===== src/rtl/rate_meter_pkg.sv =====
// -----------------------------------------------------------------------------
// rate_meter_pkg
//   Shared definitions for the multi-channel gated edge-rate meter.
//   - state_e   : gate FSM state (IDLE, GATE)
//   - sel_width : width of the readout channel select, never less than 1 bit
// -----------------------------------------------------------------------------
package rate_meter_pkg;

  typedef enum logic {
    IDLE = 1'b0,
    GATE = 1'b1
  } state_e;

  // $clog2(1) is 0, which would give a zero-width select port.
  function automatic int sel_width(input int n);
    return (n > 1) ? $clog2(n) : 1;
  endfunction

endpackage


===== src/rtl/rate_meter_ch.sv =====
// -----------------------------------------------------------------------------
// rate_meter_ch
//   One channel of the rate meter: NUM_SYNC-flop synchroniser, registered
//   rising-edge detect and a saturating edge counter with an overflow bit.
//
// Ports
//   clk, rst_n : system clock, asynchronous active-low reset
//   sig_in     : asynchronous input signal
//   count_en   : high while the gate window is open
//   restart    : last cycle of a window; running state restarts from zero
//   clr        : abort; running state restarts from zero
//   cnt_fin    : running count including a pulse on the current cycle
//   ovf_fin    : running overflow including a pulse on the current cycle
// -----------------------------------------------------------------------------
module rate_meter_ch #(
  parameter int WIDTH    = 32,
  parameter int NUM_SYNC = 3
) (
  input  logic             clk,
  input  logic             rst_n,
  input  logic             sig_in,
  input  logic             count_en,
  input  logic             restart,
  input  logic             clr,
  output logic [WIDTH-1:0] cnt_fin,
  output logic             ovf_fin
);

  logic [NUM_SYNC-1:0] sync_q, sync_d;
  logic                prev_q, prev_d;
  logic [WIDTH-1:0]    cnt_q, cnt_d;
  logic                ovf_q, ovf_d;
  logic                pulse;

  // Synchroniser shift chain; bit 0 is the first flop after the pin.
  assign sync_d = {sync_q[NUM_SYNC-2:0], sig_in};
  assign prev_d = sync_q[NUM_SYNC-1];

  // Pulse is valid in the cycle the synchronised level first reads high, so
  // the count register reflects an input edge NUM_SYNC+1 cycles later.
  assign pulse = sync_q[NUM_SYNC-1] & ~prev_q;

  always_comb begin
    cnt_fin = cnt_q;
    ovf_fin = ovf_q;
    if (count_en && pulse) begin
      if (&cnt_q) begin
        ovf_fin = 1'b1;               // hold at all-ones, flag the lost edge
      end else begin
        cnt_fin = cnt_q + WIDTH'(1);
      end
    end
  end

  // The top latches cnt_fin on the last window cycle, so the running state
  // can restart from zero on the same edge without losing that pulse.
  always_comb begin
    cnt_d = cnt_fin;
    ovf_d = ovf_fin;
    if (clr || restart) begin
      cnt_d = '0;
      ovf_d = 1'b0;
    end
  end

  always_ff @(posedge clk or negedge rst_n) begin
    if (!rst_n) begin
      sync_q <= '0;
      prev_q <= 1'b0;
      cnt_q  <= '0;
      ovf_q  <= 1'b0;
    end else begin
      sync_q <= sync_d;
      prev_q <= prev_d;
      cnt_q  <= cnt_d;
      ovf_q  <= ovf_d;
    end
  end

endmodule


===== src/rtl/rate_meter_multi.sv =====
// -----------------------------------------------------------------------------
// rate_meter_multi
//   Multi-channel gated edge-rate meter. Each channel counts rising edges of a
//   slow asynchronous input over a programmable gate window; all channels are
//   latched together at the end of the window.
//
// Ports
//   clk, rst_n : system clock, asynchronous active-low reset
//   sig_in     : NUM_CH asynchronous inputs
//   gate_len   : window length in clk cycles (0 behaves as 1)
//   mode       : 0 = continuous, 1 = single-shot
//   start      : single-shot trigger (ignored while a window is open)
//   clear      : abort: zero counts, results and overflow, go idle
//   busy       : high while a gate window is open
//   valid      : one-cycle pulse when new results are latched
//   ovf        : per-channel saturation flag of the latched window
//   q_all      : latched counts, channel 0 in the LSBs
//   rd_sel     : readout channel select
//   rd_data    : q_all slice for rd_sel, one cycle later (0 if out of range)
// -----------------------------------------------------------------------------
module rate_meter_multi
  import rate_meter_pkg::*;
#(
  parameter  int NUM_CH   = 4,
  parameter  int WIDTH    = 32,
  parameter  int GATE_W   = 32,
  parameter  int NUM_SYNC = 3,
  localparam int SEL_W    = sel_width(NUM_CH)
) (
  input  logic                    clk,
  input  logic                    rst_n,
  input  logic [NUM_CH-1:0]       sig_in,
  input  logic [GATE_W-1:0]       gate_len,
  input  logic                    mode,
  input  logic                    start,
  input  logic                    clear,
  output logic                    busy,
  output logic                    valid,
  output logic [NUM_CH-1:0]       ovf,
  output logic [NUM_CH*WIDTH-1:0] q_all,
  input  logic [SEL_W-1:0]        rd_sel,
  output logic [WIDTH-1:0]        rd_data
);

  state_e                  state_q, state_d;
  logic [GATE_W-1:0]       gate_cnt_q, gate_cnt_d;
  logic [GATE_W-1:0]       len_m1_q, len_m1_d;   // shadowed window length - 1
  logic                    valid_q, valid_d;
  logic [NUM_CH-1:0]       ovf_q, ovf_d;
  logic [NUM_CH*WIDTH-1:0] q_all_q, q_all_d;
  logic [WIDTH-1:0]        rd_data_q, rd_data_d;

  logic [GATE_W-1:0]       len_m1_in;
  logic                    count_en;
  logic                    win_end;
  logic [WIDTH-1:0]        cnt_fin [NUM_CH];
  logic [NUM_CH-1:0]       ovf_fin;

  // ---------------------------------------------------------------------------
  // Channels
  // ---------------------------------------------------------------------------
  assign count_en = (state_q == GATE);

  for (genvar gi = 0; gi < NUM_CH; gi++) begin : g_ch
    rate_meter_ch #(
      .WIDTH    (WIDTH),
      .NUM_SYNC (NUM_SYNC)
    ) u_ch (
      .clk      (clk),
      .rst_n    (rst_n),
      .sig_in   (sig_in[gi]),
      .count_en (count_en),
      .restart  (win_end),
      .clr      (clear),
      .cnt_fin  (cnt_fin[gi]),
      .ovf_fin  (ovf_fin[gi])
    );
  end

  // ---------------------------------------------------------------------------
  // Gate FSM and result latch
  // ---------------------------------------------------------------------------
  // A zero length is folded into a one-cycle window.
  assign len_m1_in = (gate_len == '0) ? '0 : gate_len - GATE_W'(1);

  always_comb begin
    state_d    = state_q;
    gate_cnt_d = gate_cnt_q;
    len_m1_d   = len_m1_q;
    valid_d    = 1'b0;
    ovf_d      = ovf_q;
    q_all_d    = q_all_q;
    win_end    = 1'b0;

    if (clear) begin
      state_d    = IDLE;
      gate_cnt_d = '0;
      ovf_d      = '0;
      q_all_d    = '0;
    end else begin
      unique case (state_q)
        IDLE: begin
          if (!mode || start) begin
            state_d    = GATE;
            gate_cnt_d = '0;
            len_m1_d   = len_m1_in;
          end
        end
        GATE: begin
          if (gate_cnt_q == len_m1_q) begin
            // Last window cycle: cnt_fin already includes this cycle's pulse.
            win_end = 1'b1;
            valid_d = 1'b1;
            ovf_d   = ovf_fin;
            for (int i = 0; i < NUM_CH; i++) begin
              q_all_d[i*WIDTH +: WIDTH] = cnt_fin[i];
            end
            if (!mode) begin
              // Back-to-back window, no dead cycle; pick up a new length.
              gate_cnt_d = '0;
              len_m1_d   = len_m1_in;
            end else begin
              state_d = IDLE;
            end
          end else begin
            gate_cnt_d = gate_cnt_q + GATE_W'(1);
          end
        end
        default: state_d = IDLE;
      endcase
    end
  end

  // ---------------------------------------------------------------------------
  // Readout mux (reads the latched results, hence one cycle behind q_all)
  // ---------------------------------------------------------------------------
  always_comb begin
    rd_data_d = '0;
    for (int i = 0; i < NUM_CH; i++) begin
      if (rd_sel == SEL_W'(i)) begin
        rd_data_d = q_all_q[i*WIDTH +: WIDTH];
      end
    end
  end

  always_ff @(posedge clk or negedge rst_n) begin
    if (!rst_n) begin
      state_q    <= IDLE;
      gate_cnt_q <= '0;
      len_m1_q   <= '0;
      valid_q    <= 1'b0;
      ovf_q      <= '0;
      q_all_q    <= '0;
      rd_data_q  <= '0;
    end else begin
      state_q    <= state_d;
      gate_cnt_q <= gate_cnt_d;
      len_m1_q   <= len_m1_d;
      valid_q    <= valid_d;
      ovf_q      <= ovf_d;
      q_all_q    <= q_all_d;
      rd_data_q  <= rd_data_d;
    end
  end

  assign busy    = (state_q == GATE);
  assign valid   = valid_q;
  assign ovf     = ovf_q;
  assign q_all   = q_all_q;
  assign rd_data = rd_data_q;

endmodule


===== config.mk =====
export PLATFORM = ihp-sg13g2
export DESIGN_NAME = rate_meter_multi
export DESIGN_NICKNAME = d
export VERILOG_FILES = /design/src/rtl/rate_meter_pkg.sv /design/src/rtl/rate_meter_ch.sv /design/src/rtl/rate_meter_multi.sv
export SDC_FILE = /design/constraint.sdc
export NUM_CORES = 1
export LEC_CHECK = 0
export ABC_CLOCK_PERIOD_IN_PS = 1950
export BUFFER_PORTS_ARGS = -buffer_cell sg13g2_buf_1
export CAP_MARGIN = 20
export CORE_MARGIN = 20
export CORE_UTILIZATION = 33
export CTS_BUF_LIST = sg13g2_buf_16
export CTS_CLUSTER_SIZE = 4
export DETAILED_ROUTE_END_ITERATION = 8
export SYNTH_ARGS = -nofsm -noshare
export SYNTH_HDL_FRONTEND = slang
export SYNTH_SLANG_ARGS = --single-unit

===== constraint.sdc =====
create_clock -name clk -period 1.95 [get_ports clk]
set_clock_uncertainty 0.1 [all_clocks]
set_input_delay 0.2925 -clock clk [delete_from_list [all_inputs] [get_ports clk]]
set_output_delay 0.2925 -clock clk [all_outputs]
set_load 0.005 [all_outputs]

==> results of run 1 <==
==> worst paths after layout <==
kind / cells past startpoint / endpoint / start / slack, ns
worst max-delay path: 11 / q_all[59] / gate_cnt_q[28] / 0.09
worst min-delay path: 0 / g_ch[0].u_ch.sync_q[2] / g_ch[0].u_ch.sync_q[1] / 0.09
worst max register to register: 11 / q_all[59] / gate_cnt_q[28] / 0.09
worst min register to register: 0 / g_ch[0].u_ch.sync_q[2] / g_ch[0].u_ch.sync_q[1] / 0.09
max in group asynchronous: 4 / q_all[20] / rst_n / 0.78
min in group asynchronous: 2 / q_all[91] / rst_n / 0.48
==> cell usage after synthesis, drive strengths merged <==
library cell and instances:
a21o 39, a21oi 162, a221oi 2, a22oi 5, and2 35, and3 44
and4 36, buf 247, dfrbpq 378, inv 46, mux2 52, mux4 32
nand2 150, nand2b 10, nand3 88, nand3b 12, nand4 53, nor2 216
nor2b 35, nor3 134, nor4 44, o21ai 78, or2 21, or3 31
or4 7, xnor2 84, xor2 20
==> metrics by stage <==
stage               util, %  setup TNS (ns)
global route           39.6         -0.0523
CTS                    39.5               0
detailed placement     34.7               0
floorplan                 -               0
global placement       34.7               0
finish                 39.6               0
==> critical path, cell delays in order (launching register included) <==
cell and delay (ns):
dfrbpq_1 0.23, xnor2_1 0.12, nand4_1 0.19, nor4_2 0.22, nand3_1 0.18, buf_4 0.13
buf_8 0.09, buf_4 0.10, buf_2 0.12, buf_1 0.10, nand2_1 0.05, a21oi_1 0.09
==> metal layers <==
metal / GRT usage [%] / vias up / share of wire, %
Metal4: 0.381 / 7 / 4.4
Metal1: - / 8240 / -
Metal3: 13.2 / 529 / 46
Metal5: 0 / - / 0.057
Metal2: 19.1 / 7976 / 50
==> layout make-up <==
type                            count  area [sq um]
Fill cell                        6571         66200
Sequential cell                   378         18500
Multi-Input combinational cell   1390         15000
Clock buffer                      113          5130
Timing Repair Buffer              531          4440
Inverter                           46           252
Clock inverter                      1          7.26
==> power breakdown <==
group          switching, uW  internal (uW)  total [uW]
logic                    351            316         667
clock network           3090           8370       11500
registers               81.0          10700       10800
==> logic make-up (layout without fill, tap and decap cells) <==
family / after synthesis / count (layout)
AOI/OAI and AO/OA: 286 / 286
xor gates and xnor gates: 104 / 104
buffers and inverters: 293 / 691
DFF: 378 / 378
muxes: 84 / 84
and+or+nand+nor: 916 / 916
==> timing repair <==
action,in CTS,in global routing
hold buffers,4,0
pin swaps,0,8
endpoints found under the setup margin,10,60
gates resized for setup,1,22
endpoints found under the hold margin,4,0
setup buffers,0,6
==> state kept, by name (all words and copies together) (netlist names) <==
| name | cells |
|---|---|
| ovf | 4 |
| q_all | 128 |
| g_ch.u_ch.prev_q | 4 |
| g_ch.u_ch.ovf_q | 4 |
| g_ch.u_ch.sync_q | 12 |
| rd_data | 32 |
| len_m1_q | 32 |
| g_ch.u_ch.cnt_q | 128 |
| busy | 1 |
| valid | 1 |
| gate_cnt_q | 32 |
==> results.toml, run 1 <==
[yosys]
synth.area.top_cells = "dfrbpq_1 (50%), nor2_1 (4.3%), a21oi_1 (4.0%)"
synth_cell_types = 35
synth_top_area_share_pct = 50.4
muxShareOfSynthArea_pct = 5.89
yosysSeqAreaShare_pct = 50.4
yosys.area_share.simple_pct = 23.3
syn_inst = 2061
netlist_area_sq_mm = 0.0367
synth_xor_area_share_pct = 4.11
synth_comb_area_leader = "simple AND/OR/NAND/NOR gates"
ys_seq_elements = 378
synth_compound_area_share_pct = 7.50
syn_nets = 2104
yosys.area.top_type = "dfrbpq_1"
synth.yosys.warnings = 1
postSynthAreaPerCell_sq_um = 17.8

[worst_setup_path]
startpoint_type = "register"
critPathKind = "reg -> reg"
crit_arrival_ns = 1.95
cp_data_required_time_ns = 2.04
crit_path_max_fanout = 8
critPathCaptureType = "register"

[final_layout]
fin_area_sq_mm = 0.0434
final_cell_mix = "buf_1 (444), dfrbpq_1 (373), nor2_1 (216)"
antennaDiodeCount = 0
final_nets = 2502
layout_commonest_cell = "buf_1"
area_growth_syn_to_layout_pct = 18.1
final_cells = 2459
drive_above_1_share_pct = 9.39

[clock_network]
cts_made_buffers = 112
clkTransAtPathRegs_ns = 0.02
cts.sinks = 378
insertion_delay_ns = 0.33
cts_root_buf = "buf_16"
cts.path.max_buffers = 3
cts_tree = "done"
htree_levels = 4

[global_routing]
grt_pass1_vias = 16511
grt_first_pass_wirelength_um = 129000
grt.overflow.total = 0
track_usage_pct = 8.02
antenna_found_initial = 0
grt_start_max_net_pins = 17

[placed_design]
portBuffers = 208
finalWeightedCongestion = 0.524
place_hpwl_um = 70900
dpl.cell_count = 2335
placed_area_sq_mm = 0.0380
place_ws_ns = 0.0117

[timing]
maxClockFrequency_mhz = 538
min_period_ns = 1.86
finalWorstSetupSlack_ns = 0.0904
rsz0062_at_grt = "yes"
worst_slew_pin_slew_ns = 0.448
hold_slack_ns = 0.0883
finalMaxSlewViolations = 0
hold_viol_final = 0
drv_fanout = 1
fin_crit_sh_pct = 95.4
final-setup-viol-count = 0
slew_headroom_pct = 82.1

[die]
io_pins = 209
start_util_pct = 33.5
chipHeight_um = 374
die_x_um = 374
dieArea_sq_mm = 0.140
rows = 87
tapCellCount = 0
core-area_sq_mm = 0.110

[job]
cap_violations = 0

[detailed_routing]
wl_metal2_um = 43500
dr.pass1.iters = 4
postRouteAntennaNets = 0
drt_wl_total_um = 87700
first_iter_violations = 1083
num_vias = 16752
routedWlPerCell_um = 35.7
drc = 0
route.metal4.wl_um = 3870
via_per_inst = 6.81
wl_metal3_um = 40300

[power]
finalPower_uw = 22900
p_per_area_mw_per_mm2 = 528
ir_worst_vdd_v = 0.0125
p_leak_uw = 4.44

[outcome]
violations = "fanout limit"
outcome = "complete, but fails checks"

[hold_path]
hp-class = "reg -> reg"
No activity file was read; power rests on OpenSTA's default activity.
==> run 2, diff against run 1 <==
--- a/config.mk
+++ b/config.mk
@@ -5,7 +5,7 @@
 export SDC_FILE = /design/constraint.sdc
 export NUM_CORES = 1
 export LEC_CHECK = 0
-export ABC_CLOCK_PERIOD_IN_PS = 1950
+export ABC_CLOCK_PERIOD_IN_PS = 2300
 export BUFFER_PORTS_ARGS = -buffer_cell sg13g2_buf_1
 export CAP_MARGIN = 20
 export CORE_MARGIN = 20
@@ -13,6 +13,7 @@
 export CTS_BUF_LIST = sg13g2_buf_16
 export CTS_CLUSTER_SIZE = 4
 export DETAILED_ROUTE_END_ITERATION = 8
+export RECOVER_POWER = 50
 export SYNTH_ARGS = -nofsm -noshare
 export SYNTH_HDL_FRONTEND = slang
 export SYNTH_SLANG_ARGS = --single-unit
==> constraint.sdc (replaced) <==
create_clock -name clk -period 2.3 [get_ports clk]
set_clock_uncertainty 0.1 [all_clocks]
set_input_delay 0.345 -clock clk [delete_from_list [all_inputs] [get_ports clk]]
set_output_delay 0.345 -clock clk [all_outputs]
set_load 0.005 [all_outputs]
==> results.toml, run 2 (synthesis gave the netlist of run 1 again) <==
[timing]
hold_viol_final = 0
finalSetupTns_ns = 0
finalMaxSlewViolations = 0
rsz0062_at_grt = "no"
maxClockFrequency_mhz = 473
min_period_ns = 2.11
drv_fanout = 1
slew_headroom_pct = 82.9
hold_slack_ns = 0.0409
final-setup-viol-count = 0
fin_crit_sh_pct = 92.0
worst_slew_pin_slew_ns = 0.429

[final_layout]
antennaDiodeCount = 0
drive_above_1_share_pct = 7.18
utilization_pct = 38.7
final_cell_mix = "buf_1 (419), dfrbpq_1 (378), nor2_1 (216)"
fin_area_sq_mm = 0.0424
final_nets = 2426
area_growth_syn_to_layout_pct = 15.6
layout_commonest_cell = "buf_1"

[global_routing]
grt_pass1_vias = 16480
antenna_found_initial = 0
grt.overflow.total = 0
grt_start_max_net_pins = 17
grt_first_pass_wirelength_um = 127000
track_usage_pct = 7.88

[placed_design]
finalWeightedCongestion = 0.509
portBuffers = 208
placed_area_sq_mm = 0.0373
place_hpwl_um = 68900

[hold_path]
hp-class = "in -> reg"

[clock_network]
cts_tree = "done"
htree_levels = 4
cts.path.max_buffers = 3
cts_root_buf = "buf_16"
clkTransAtPathRegs_ns = 0.02
postCtsSetupBuffers = 0
cts_made_buffers = 112
insertion_delay_ns = 0.33
cts.sinks = 378

[worst_setup_path]
startpoint_type = "register"
cpMostUsedCell = "buf_1"
critPathCaptureType = "register"
worst_path_max_delay_cell = "nor4_2"
path_buf_inv = 2
crit_path_max_fanout = 8
cp_data_required_time_ns = 2.40
crit_arrival_ns = 2.21
path_cells = "xnor2_1 -> nand4_1 -> nor4_2 -> nand3_1 -> nand2_2 -> buf_1 -> buf_1 -> nor3_1"
slowest_delay_ns = 0.36
critPathKind = "reg -> reg"
critPathTopFamily = "simple AND/OR/NAND/NOR gates"

[die]
core-area_sq_mm = 0.110
chipHeight_um = 374
tapCellCount = 0
die_x_um = 374
rows = 87
start_util_pct = 33.5
dieArea_sq_mm = 0.140
io_pins = 209

[detailed_routing]
drt_wl_total_um = 85900
drc = 0
wl_metal3_um = 40200
postRouteAntennaNets = 0
dr.pass1.iters = 4
via_per_inst = 6.91
routedWlPerCell_um = 36.1
first_iter_violations = 1057
wl_metal2_um = 42700
route.metal4.wl_um = 2950
num_vias = 16470

[power]
ir_worst_vdd_v = 0.00803
p_per_area_mw_per_mm2 = 457
finalPower_uw = 19400
p_leak_uw = 4.49

[outcome]
violations = "fanout limit"
outcome = "complete, but fails checks"

[job]
cap_violations = 0
## run 2: cell types whose count changed in the layout (fill, tap and decap cells not counted), moves of 5 or more
cell	previous run	this run
buf_8	22	6
dfrbpq_1	373	378
dfrbpq_2	5	0
buf_4	14	8
buf_1	444	419
buf_2	47	19
## run 2: what timing repair did
item,4_1_cts,5_1_grt
hold endpoints to repair,2,0
endpoints found under the setup margin,0,49
hold buffers,2,0
resized for setup,0,2
## run 2: area by class of cell
type                            instances  area (sq um)
Clock buffer                          113          5130
Clock inverter                          1          7.26
Fill cell                            6568         67100
Inverter                               46           252
Multi-Input combinational cell       1390         15000
Sequential cell                       378         18500
Timing Repair Buffer                  455          3550
## run 2: final timing paths
kind,end,startpoint,slack [ns],cells past startpoint
setup / recovery,g_ch[1].u_ch.cnt_q[25],gate_cnt_q[10],0.19,8
hold / removal,g_ch[3].u_ch.sync_q[0],sig_in[3],0.04,1
setup reg to reg,g_ch[1].u_ch.cnt_q[25],gate_cnt_q[10],0.19,8
hold reg to reg,g_ch[3].u_ch.sync_q[2],g_ch[3].u_ch.sync_q[1],0.09,0
max in group asynchronous,gate_cnt_q[29],rst_n,0.94,4
min in group asynchronous,q_all[122],rst_n,0.36,1
## run 2: where the power goes
part / internal (uW) / switching [uW]
clock: 7100 / 2640
sequential: 9060 / 72.9
combinational: 235 / 289
## run 2: metrics by stage
stage	cells	setup WS (ns)
after floorplan	2061	0.576
after global placement	2267	0.235
after detailed placement	2267	0.135
after CTS	2383	0.0820
after global routing	2383	0.0135
final	2383	0.185
## run 2: worst reg2reg max path, stage by stage (launching register included)
cell and delay (ns):
dfrbpq_1 0.24, xnor2_1 0.13, nand4_1 0.18, nor4_2 0.36, nand3_1 0.30, nand2_2 0.21
buf_1 0.21, buf_1 0.19, nor3_1 0.07
## run 2: layer usage
layer / up-vias / global-route usage, % / part of all wire, %
Metal5: - / 0 / 0.051
Metal4: 7 / 0.172 / 3.4
Metal3: 462 / 13.1 / 47
Metal2: 7897 / 18.8 / 50
Metal1: 8104 / - / -
==> run 3, diff against run 2 <==
--- a/config.mk
+++ b/config.mk
@@ -8,7 +8,6 @@
 export ABC_CLOCK_PERIOD_IN_PS = 2300
 export BUFFER_PORTS_ARGS = -buffer_cell sg13g2_buf_1
 export CAP_MARGIN = 20
-export CORE_MARGIN = 20
 export CORE_UTILIZATION = 33
 export CTS_BUF_LIST = sg13g2_buf_16
 export CTS_CLUSTER_SIZE = 4
==> results.toml, run 3 (synthesis gave the netlist of run 1 again) <==
[outcome]
outcome = "complete, but fails checks"
violations = "fanout limit"

[die]
dieArea_sq_mm = 0.136
core-area_sq_mm = 0.110
io_pins = 209
start_util_pct = 33.5
chipHeight_um = 369
rows = 87
tapCellCount = 0
die_x_um = 369

[final_layout]
area_growth_syn_to_layout_pct = 15.6
drive_above_1_share_pct = 6.93
final_nets = 2437
n_fill_cell = 6597
final_cell_mix = "buf_1 (432), dfrbpq_1 (378), nor2_1 (216)"
utilization_pct = 38.8
final_cells = 2394
layout_commonest_cell = "buf_1"
antennaDiodeCount = 0

[timing]
finalSetupTns_ns = 0
finalWorstSetupSlack_ns = 0.197
fin_crit_sh_pct = 91.4
hold_viol_final = 0
slew_headroom_pct = 83.2
maxClockFrequency_mhz = 475
finalMaxSlewViolations = 0
final-setup-viol-count = 0
hold_slack_ns = 0.0465
rsz0062_at_grt = "no"
worst_slew_pin_slew_ns = 0.420
min_period_ns = 2.10
drv_fanout = 1

[clock_network]
cts_tree = "done"
postCtsSetupBuffers = 0
cts_root_buf = "buf_16"
cts.sinks = 378
cts.path.max_buffers = 3
clkTransAtPathRegs_ns = 0.02
htree_levels = 4
insertion_delay_ns = 0.33
cts_made_buffers = 112

[global_routing]
antenna_found_initial = 0
grt_start_max_net_pins = 17
grt.overflow.total = 0
track_usage_pct = 8.09
grt_pass1_vias = 16463
grt_first_pass_wirelength_um = 128000

[worst_setup_path]
startpoint = "gate_cnt_q[18]"
crit_cells = 8
crit_arrival_ns = 2.20
worst_path_max_delay_cell = "nor4_2"
critPathKind = "reg -> reg"
cp_data_required_time_ns = 2.40
r2r_end = "g_ch[2].u_ch.cnt_q[23]"
crit_path_max_fanout = 8
path_cells = "xnor2_1 -> nand4_1 -> nor4_2 -> nand3_1 -> nand2_1 -> buf_2 -> buf_1 -> nor3_1"
path_buf_inv = 2
ff2ff_setup_slack_ns = 0.20
slowest_delay_ns = 0.30
rr_startpoint = "gate_cnt_q[18]"
r2r_cells = 8
critPathTopFamily = "simple AND/OR/NAND/NOR gates"
startpoint_type = "register"
critPathCaptureType = "register"

[hold_path]
min_to = "g_ch[0].u_ch.sync_q[0]"
hp-class = "in -> reg"
hold_depth = 1
min_from = "sig_in[0]"

[detailed_routing]
postRouteAntennaNets = 0
drc = 0
drt_wl_total_um = 86300
wl_metal3_um = 39900
wl_metal2_um = 42800
first_iter_violations = 1170
route.metal4.wl_um = 3540
num_vias = 16570
routedWlPerCell_um = 36.1
via_per_inst = 6.92
dr.pass1.iters = 5

[placed_design]
finalWeightedCongestion = 0.560
place_ws_ns = 0.199
place_hpwl_um = 69700
portBuffers = 208
dpl.cell_count = 2277

[job]
cap_violations = 0

[power]
ir_worst_vdd_v = 0.00848
p_per_area_mw_per_mm2 = 457
p_leak_uw = 4.48
run 3: area by class of cell:
cell class / instances / area [sq um] / share of cell area, %
timing repair buffer: 466 / 3570 / 8.41
clock buffer: 113 / 5130 / 12.1
multi-input combinational: 1390 / 15000 / 35.3
sequential: 378 / 18500 / 43.6
clock inverter: 1 / 7.26 / 0.0171
inverter: 46 / 252 / 0.594
run 3: per-stage QoR:
stage               power (uW)  instance area [sq um]
CTS                      19400                  42500
global placement          9710                  37300
floorplan                 9510                  36700
detailed placement        9730                  37300
global route             19800                  42500
finish                   19400                  42500
run 3: worst max-delay path by stage:
stage	to	slack, ns
detailed placement	g_ch[1].u_ch.cnt_q[9]	0.20
finish	g_ch[2].u_ch.cnt_q[23]	0.20
CTS	g_ch[1].u_ch.cnt_q[9]	0.17
global placement	g_ch[3].u_ch.cnt_q[11]	0.27
floorplan	len_m1_q[28]	0.58
global route	g_ch[3].u_ch.ovf_q	0.01
run 3: where the power goes:
group	internal, uW	switching (uW)	total [uW]
logic	240	288	528
clock network	7100	2630	9730
registers	9070	70.4	9140
run 3: what timing repair did:
item / CTS / global route
resized for setup: 0 / 0
hold buffers: 3 / 0
hold endpoints to repair: 3 / 0
run 3: layer usage:
layer	share of wire (%)	vias up	GRT usage, %
Metal1	-	8102	-
Metal2	50	7939	19.3
Metal3	46	527	13.4
Metal4	4.1	2	0.263
Metal5	0.0081	-	0
run 3: worst register-to-register path, stage delays in order (launching register included):
cell      delay (ns)
dfrbpq_1        0.26
xnor2_1         0.13
nand4_1         0.20
nor4_2          0.30
nand3_1         0.27
nand2_1         0.26
buf_2           0.20
buf_1           0.19
nor3_1          0.08
